File: config.mk
export PLATFORM = asap7
export DESIGN_NAME = serial_subtractor
export DESIGN_NICKNAME = d
export VERILOG_FILES = /design/src/rtl/serial_subtractor.sv
export SDC_FILE = /design/constraint.sdc
export NUM_CORES = 1
export LEC_CHECK = 0
export BUFFER_PORTS_ARGS = -buffer_cell BUFx2_ASAP7_75t_R
export CORE_UTILIZATION = 56
export CORNER = TC
export DETAILED_ROUTE_END_ITERATION = 10
export MAX_ROUTING_LAYER = M5
export PLACE_DENSITY_LB_ADDON = 0.05
export SYNTH_ARGS = -nofsm -noshare
export SYNTH_HDL_FRONTEND = slang
export SYNTH_SLANG_ARGS = --single-unit
File: constraint.sdc
# times in ps, capacitances in fF
create_clock -name clk -period 250 [get_ports clk]
set_input_delay 12.5 -clock clk [delete_from_list [all_inputs] [get_ports clk]]
set_output_delay 12.5 -clock clk [all_outputs]
set_load 2 [all_outputs]
File: src/rtl/serial_subtractor.sv
// Bit-serial 8-bit subtractor, Y = A - B - BI, LSB first.
// One full-subtractor cell; eight RUN cycles per operation.
module serial_subtractor (
  input  logic       clk,
  input  logic       reset_n,
  input  logic       start,
  input  logic [7:0] A,
  input  logic [7:0] B,
  input  logic       BI,
  output logic       busy,
  output logic       done,
  output logic [7:0] Y,
  output logic       C,
  output logic       V,
  output logic       Z,
  output logic       N
);

  typedef enum logic {
    IDLE,
    RUN
  } state_t;

  state_t     state_q;
  logic [7:0] a_sh_q;
  logic [7:0] b_sh_q;
  logic [7:0] y_sh_q;
  logic       borrow_q;
  logic [2:0] cnt_q;
  logic       a7_q;
  logic       b7_q;

  logic       diff_d;
  logic       borrow_d;
  logic [7:0] y_d;

  // Full-subtractor cell on the current LSBs.
  always_comb begin
    diff_d   = a_sh_q[0] ^ b_sh_q[0] ^ borrow_q;
    borrow_d = (~a_sh_q[0] & b_sh_q[0])
             | (~a_sh_q[0] & borrow_q)
             | (b_sh_q[0] & borrow_q);
    y_d      = {diff_d, y_sh_q[7:1]};
  end

  // Control FSM, datapath shifting and registered results.
  always_ff @(posedge clk) begin
    if (!reset_n) begin
      state_q  <= IDLE;
      a_sh_q   <= '0;
      b_sh_q   <= '0;
      y_sh_q   <= '0;
      borrow_q <= 1'b0;
      cnt_q    <= '0;
      a7_q     <= 1'b0;
      b7_q     <= 1'b0;
      busy     <= 1'b0;
      done     <= 1'b0;
      Y        <= '0;
      C        <= 1'b0;
      V        <= 1'b0;
      Z        <= 1'b0;
      N        <= 1'b0;
    end else begin
      done <= 1'b0;
      unique case (state_q)
        IDLE: begin
          if (start) begin
            a_sh_q   <= A;
            b_sh_q   <= B;
            borrow_q <= BI;
            a7_q     <= A[7];
            b7_q     <= B[7];
            y_sh_q   <= '0;
            cnt_q    <= '0;
            busy     <= 1'b1;
            state_q  <= RUN;
          end
        end
        RUN: begin
          a_sh_q   <= {1'b0, a_sh_q[7:1]};
          b_sh_q   <= {1'b0, b_sh_q[7:1]};
          borrow_q <= borrow_d;
          y_sh_q   <= y_d;
          cnt_q    <= cnt_q + 3'd1;
          if (cnt_q == 3'd7) begin
            Y       <= y_d;
            C       <= borrow_d;
            V       <= (a7_q ^ b7_q) & (y_d[7] ^ a7_q);
            Z       <= (y_d == 8'h00);
            N       <= y_d[7];
            done    <= 1'b1;
            busy    <= 1'b0;
            state_q <= IDLE;
          end
        end
        default: state_q <= IDLE;
      endcase
    end
  end

endmodule

# ---- After elaboration in Yosys (flattened, before gate mapping)
# Cells that the tools add are included.
dict set report classes {
  n_addsub 1
  n_eq_ne 3
  n_mux 17
  bitwise_logic 12
  reduce_logical 5
}
# operator n
set ops {}
lappend ops {{8-bit case mux with 2 select lines} 3}
lappend ops {{8-bit two-way mux} 3}
lappend ops {{8-bit zero test} 1}
lappend ops {{2-bit AND reduction} 4}
lappend ops {{1-bit two-way mux} 6}
lappend ops {{1-bit case mux with 2 select lines} 3}
lappend ops {{3-bit case mux with 2 select lines} 1}
lappend ops {{1-bit bitwise AND} 4}
lappend ops {{1-bit XOR} 4}
lappend ops {{3-bit by 1-bit adder with 3-bit output, second input constant} 1}
lappend ops {{3-bit == test, second input constant} 1}
lappend ops {{3-bit two-way mux} 1}
lappend ops {{2-bit by 1-bit inequality test with 1-bit output, second input constant} 1}
lappend ops {{2-bit inequality test, second input constant} 1}
lappend ops {{1-bit NOT} 2}
lappend ops {{1-bit OR} 2}
dict set report totals {
  regBits 45
  inputBits 20
  out_inout_bits 14
  elab_cells 53
}

# ---- Depth between registers and ports, before layout
# Gate-level depths: netlist of the first run.
dict set report logic_depth {
  word_depth 5
  depth_mapped 6
  depth_no_buf 6
}

# ---- Worst setup path after synthesis of the first run
# Ideal clock, no wire load.
dict set report synth_path {
  kind {register to register}
  start {register b_sh_q[0]}
  end {register Z}
  setup_time_ps 19.6
  arrival_time_ps 211.4
  t_required_ps 230.4
  path_slack_ps 19.1
  path_stages_with_launch 6
  path_buffers 0
  synth_period_minus_slack_ps 230.9
  path_cell_list {DFFHQNx1 > INVx1 > FAx1 > INVx1 > AND5x1 > AO21x1}
}
dict set report synth_between {
  elab_chain_len 3
}
# element line
set synth_rtl {}
lappend synth_rtl {{start: declaration} 26} ;# logic [7:0] b_sh_q;
lappend synth_rtl {{start signal: assignment} 82} ;# b_sh_q <= {1'b0, b_sh_q[7:1]};
lappend synth_rtl {{1-bit XOR (2 in series)} 39} ;# diff_d = a_sh_q[0] ^ b_sh_q[0] ^ borrow_q;
lappend synth_rtl {{net diff_d} 33} ;# logic diff_d;
lappend synth_rtl {{8-bit zero test} 90} ;# Z <= (y_d == 8'h00);
lappend synth_rtl {{end signal: assignment} 90}
lappend synth_rtl {{end: declaration} 15} ;# output logic Z,
# The timed path passes the listed nets, and every way through them passes these cells.
# A chain may end at the register's enable or synchronous reset.

# ---- Final worst setup path of the first run
dict set report layout_path {
  start {register borrow_q}
  end {register Z}
}
dict set report layout_between {
  elab_chain_len 2
}
# element line
set layout_rtl {}
lappend layout_rtl {{start: declaration} 28} ;# logic borrow_q;
lappend layout_rtl {{start signal: assignment} 83} ;# borrow_q <= borrow_d;
lappend layout_rtl {{1-bit XOR} 39}
lappend layout_rtl {{net diff_d} 33}
lappend layout_rtl {{8-bit zero test} 90}
# The timed path passes the listed nets, and every way through them passes these cells.

==> results of run 1 <==
stage by stage:
step                hold WS [ps]  setup WS [ps]  utilization  TNS (ps)
global placement            45.6           17.1        0.662         0
floorplan                   15.1           19.1            -         0
CTS                         3.05           7.89        0.706         0
finish                      5.11           13.4        0.706         0
global route               0.771         -0.328        0.706    -0.328
detailed placement          46.4           9.20        0.662         0
timing repair:
action / 4_1_cts / 5_1_grt
endpoints found under the setup margin: 0 / 1
hold endpoints to repair: 19 / 0
hold buffers: 18 / 0
gates resized for setup: 0 / 1
power by group through the flow:
stage / logic (W) / clock network (W) / registers (W)
6_report: 0.0000613 / 0.000110 / 0.000219
5_1_grt: 0.0000647 / 0.000117 / 0.000219
4_1_cts: 0.0000617 / 0.000112 / 0.000219
3_5_place_dp: 0.0000568 / 0 / 0.000228
3_3_place_gp: 0.0000559 / 0 / 0.000227
2_1_floorplan: 0.0000446 / 0 / 0.000227
worst max-delay path: stages, from the launching register on:
cell and delay [ps]:
DFFHQNx1 64, INVx2 12, FAx1 64, INVx1 25, AND5x1 40, AO21x1 21
layout make-up:
class | count | area (um2) | area share
sequential | 43 | 12.5 | 0.381
clock buffer | 7 | 0.685 | 0.0208
tap | 50 | 1.46 | 0.0442
multi-input combinational | 111 | 12.5 | 0.378
inverter | 25 | 1.11 | 0.0336
clock inverter | 1 | 0.0729 | 0.00221
timing repair buffer | 60 | 4.62 | 0.140
worst paths after layout:
check                            to  cells after the start  slack, ps             startpoint
setup / recovery     Z$_SDFFE_PN0P_                      5         13  borrow_q$_SDFFE_PN0P_
hold / removal    a7_q$_SDFFE_PN0P_                      3          5                   A[7]
setup reg to reg     Z$_SDFFE_PN0P_                      5         13  borrow_q$_SDFFE_PN0P_
hold reg to reg      V$_SDFFE_PN0P_                      1         50         V$_SDFFE_PN0P_
per-layer routing:
metal / global-route usage / wire [um] / up-vias
M7: - / 0 / -
M6: - / 0 / 0
M5: 0.0258 / 17 / 0
M4: 0.0262 / 31 / 24
M3: 0.144 / 215 / 91
M2: 0.171 / 188 / 955
M1: - / - / 767
logic make-up after synthesis:
group	synth area share
flops	0.459
fa+ha+maj	0.00747
compound gates	0.293
simple gates	0.155
buf+inv	0.0848
registers in the layout, indices dropped and copies added, names as in the netlist:
signal and flops:
Y 8, a_sh_q 8, b_sh_q 8, y_sh_q 7
cnt_q 3, C 1, V 1, Z 1
a7_q 1, b7_q 1, borrow_q 1, busy 1
done 1, state_q 1
cells in the mapped netlist:
| master | instances |
|---|---|
| OA21x2 | 8 |
| OR3x1 | 13 |
| OAI22x1 | 9 |
| BUFx6f | 1 |
| AOI211x1 | 14 |
| OAI21x1 | 2 |
| AND4x1 | 1 |
| NAND2x1 | 21 |
| OA211x2 | 19 |
| AND2x2 | 1 |
| AND5x1 | 1 |
| BUFx2 | 10 |
| AOI21x1 | 4 |
| INVx1 | 25 |
| AND3x1 | 2 |
| BUFx3 | 4 |
| DFFHQNx1 | 43 |
| FAx1 | 1 |
| AO21x1 | 6 |
| NOR2x1 | 9 |
==> flow_metrics.tcl, run 1 <==
set metrics [dict create \
    vias 1837 \
    cp-start-kind "flip-flop" \
    path_class "flip-flop to flip-flop" \
    p_comb_frac 0.157 \
    crit_fanout 3 \
    hpwl_um 328 \
    placed_area_um2 30.9 \
    final_cell_mix "56 x BUFx2, 43 x DFFHQNx1, 24 x INVx1" \
    cts_setup_buffers 0 \
    clkLatencyLatePin_ps 54 \
    drc 0 \
    fin_nets 267 \
    nFillCells 246 \
    ys_ff_latch 43 \
    total_power_w 0.000390 \
    ys_warn_count 1 \
    max-vdd-ir-drop_v 0.00335 \
    route.detailed.wl_per_inst_um 1.52 \
    p_sw_frac 0.262 \
    layout_commonest_cell "BUFx2" \
    fp.dieW_um 8.99 \
    die_area_um2 80.7 \
    drt_wl_total_um 452 \
    synth_nets 215 \
    hold_path.class "input pin to flip-flop" \
    power.density_nw_per_um2 11800 \
    portBuffers 33 \
    maxSlewViolCount 0 \
    io_pins 34 \
    p_int_w 0.000288 \
    syn_to_final_growth_pct 20.6 \
    numCtsBuffers 5 \
    grt_util_all_layers 0.0983 \
    ant_nets 0 \
    setup_viol 0 \
    status "finished clean" \
    htreeDepth 2 \
    yosysTopAreaCellShare 0.459 \
    critical_path_required_ps 293 \
    netlist_area_um2 27.3 \
    fp-row-count 25 \
    placed_cells 271 \
    cap_violations 0 \
    synth_area_leaders "DFFHQNx1 46%, AOI211x1 9.0%, OA211x2 8.1%" \
    min_period_ps 237 \
    clkSinkCount 43 \
    switchingPower_w 0.000102 \
    start_util 0.586 \
    p_leak_nw 26.5 \
    grt_pass1_vias 1799 \
    core_region_area_um2 46.7 \
    skew_ps 5.12 \
    worst_pin_slew_ps 139 \
    num_antenna_cells 0 \
    ys_seq_area_frac 0.459 \
    clock_path_buffers 2 \
    dr.pass1.iters 2 \
    drive_gt1_frac 0.393 \
    yosysUniqueCellTypes 20 \
    p_seq_frac 0.560 \
    yosysTopAreaCell "DFFHQNx1" \
    finalCritPeriodShare 0.947 \
    vias_per_cell 6.19 \
    cts_tree "done" \
    instances_no_fill 297 \
    die_h_um 8.99 \
    grt_overflow 0 \
    max_slew_margin 0.565 \
    crit_path_end_kind "flip-flop" \
    hold_viol 0 \
    cts_root_buf "BUFx2" \
    synth_area_per_cell_um2 0.141 \
    synthCells 194 \
    cp.arrival_ps 279 \
    globalplace.congestion 0.518 \
    rsz0062_at_grt "true" \
    drtIter0Drc 43 \
    max_freq_mhz 4230 \
    clockPowerShare 0.283 \
    fin_area_um2 33.0 \
    grt_pass1_wl_um 777 \
    clk_pin_slew_worst_paths_ps 39 \
    grt_max_degree 35 \
]
No activity file was read; power rests on OpenSTA's default activity.
==> run 2, diff against run 1 <==
--- a/config.mk
+++ b/config.mk
@@ -6,7 +6,9 @@
 export NUM_CORES = 1
 export LEC_CHECK = 0
 export BUFFER_PORTS_ARGS = -buffer_cell BUFx2_ASAP7_75t_R
-export CORE_UTILIZATION = 56
+export CELL_PAD_IN_SITES_DETAIL_PLACEMENT = 0
+export CELL_PAD_IN_SITES_GLOBAL_PLACEMENT = 1
+export CORE_UTILIZATION = 45
 export CORNER = TC
 export DETAILED_ROUTE_END_ITERATION = 10
 export MAX_ROUTING_LAYER = M5
==> flow_metrics.tcl, run 2 (same netlist as run 1, synthesis figures left out) <==
set metrics [dict create \
    status "finished clean" \
    cap_violations 0 \
    rsz0062_at_grt "false" \
    grt_pass1_vias 1881 \
    io_pins 34 \
    power.density_nw_per_um2 13800 \
    clkSinkCount 43 \
    cp-start-kind "flip-flop" \
    start_util 0.468 \
    crit_fanout 3 \
    grt_util_all_layers 0.0840 \
    reg_top3 "Y: 8 flops, a_sh_q: 8 flops, b_sh_q: 8 flops" \
    final_util 0.581 \
    placed_cells 277 \
    pre_cts_slack_ps 5.68 \
    maxSlewViolCount 0 \
    clock_path_buffers 2 \
    nFillCells 299 \
    startpoint "borrow_q$_SDFFE_PN0P_" \
    grt_max_degree 32 \
    fin_nets 269 \
    crit_path_end "Z$_SDFFE_PN0P_" \
    cts_tree "done" \
    clk_pin_slew_worst_paths_ps 40 \
    drt_wl_total_um 480 \
    critical_path_required_ps 295 \
    r2r_cells 5 \
    multiInputGateArea_um2 12.5 \
    rrSetupSlack_ps 9 \
    seq_area_um2 12.5 \
    final_cell_mix "58 x BUFx2, 43 x DFFHQNx1, 24 x INVx1" \
    hold_viol 0 \
    max_slew_margin 0.596 \
    finalCritPeriodShare 0.965 \
    drtIter0Drc 25 \
    rr_startpoint "borrow_q$_SDFFE_PN0P_" \
    grt_pass1_wl_um 823 \
    instances_no_fill 305 \
    dr.pass1.iters 2 \
    rr_endpoint "Z$_SDFFE_PN0P_" \
    cts_root_buf "BUFx2" \
    cts_setup_buffers 0 \
    cp.arrival_ps 286 \
    setup_tns_ps 0 \
    die_area_um2 95.9 \
    htreeDepth 2 \
    crit_path_end_kind "flip-flop" \
    hold_path.class "input pin to flip-flop" \
    grt_overflow 0 \
    globalplace.congestion 0.521 \
    numCtsBuffers 5 \
    clkLatencyLatePin_ps 56 \
    layout_commonest_cell "BUFx2" \
    setup_viol 0 \
    syn_to_final_growth_pct 24.1 \
    finalWorstSetupSlack_ps 8.83 \
    portBuffers 33 \
    vias_per_cell 6.21 \
    skew_ps 4.98 \
    path_class "flip-flop to flip-flop" \
    route.detailed.wl_per_inst_um 1.57 \
    hpwl_um 336 \
    die_h_um 9.79 \
    core_region_area_um2 58.4 \
    ant_nets 0 \
    min_period_ps 241 \
    drive_gt1_frac 0.398 \
    drc 0 \
    fp.dieW_um 9.79 \
    fp-row-count 28 \
    max-vdd-ir-drop_v 0.00371 \
    worst_pin_slew_ps 129 \
    max_freq_mhz 4150 \
    num_antenna_cells 0 \
    p_leak_nw 27.6 \
    vias 1895 \
]
==> run 2: cell types whose count changed in the layout (fill, tap and decap cells not counted), sizes merged <==
cell	change
BUF	+3
INV	-1
==> run 2: worst min path at each step <==
stage	start	to	slack (ps)	cells after the start
floorplan	reset_n	a_sh_q[7]$_SDFFE_PN0P_	15	1
global placement	reset_n	b_sh_q[7]$_SDFFE_PN0P_	46	2
detailed placement	reset_n	b_sh_q[7]$_SDFFE_PN0P_	46	2
global route	B[7]	b_sh_q[7]$_SDFFE_PN0P_	5	4
finish	B[7]	b_sh_q[7]$_SDFFE_PN0P_	6	4
CTS	A[7]	a7_q$_SDFFE_PN0P_	0.5	3
==> run 2: power breakdown <==
group          leakage (nW)  internal, W  switching (W)
Clock                  2.08     0.000116      0.0000696
Sequential             9.57     0.000212     0.00000632
Combinational          16.0    0.0000302      0.0000320
Total                  27.6     0.000359       0.000108
==> run 2: worst max-delay path: stages, from the launching register on <==
cell and delay, ps:
DFFHQNx1 64, INVx2 13, FAx1 65, INVx1 27
AND5x1 41, AO21x1 21
==> run 2: final cells by class <==
type                       instances  area share
sequential                        43       0.370
multi-input combinational        111       0.368
timing repair buffer              62       0.139
tap                               56      0.0482
clock buffer                       8      0.0426
inverter                          25      0.0327
==> run 2: routing by layer <==
layer,vias up,share of wire,GRT usage,wire length (um)
M1,771,-,-,-
M2,1020,0.43,0.149,208
M3,81,0.47,0.126,227
M4,23,0.060,0.0197,29
M5,0,0.029,0.0201,14
M6,0,0,-,0
M7,-,0,-,0
==> run 2: what timing repair did <==
| action | in CTS | in global routing |
|---|---|---|
| hold endpoints to repair | 22 | 1 |
| endpoints found under the setup margin | 0 | 1 |
| hold buffers | 19 | 1 |
| gates resized for setup | 0 | 1 |
==> run 2: metrics by stage <==
stage,hold slack (ps),total power [W],area (um2)
final,5.67,0.000467,33.9
after global routing,4.57,0.000478,33.9
after CTS,0.509,0.000469,33.8
after detailed placement,45.9,0.000285,31.0
after global placement,45.7,0.000284,31.0
after floorplan,15.1,0.000272,27.3
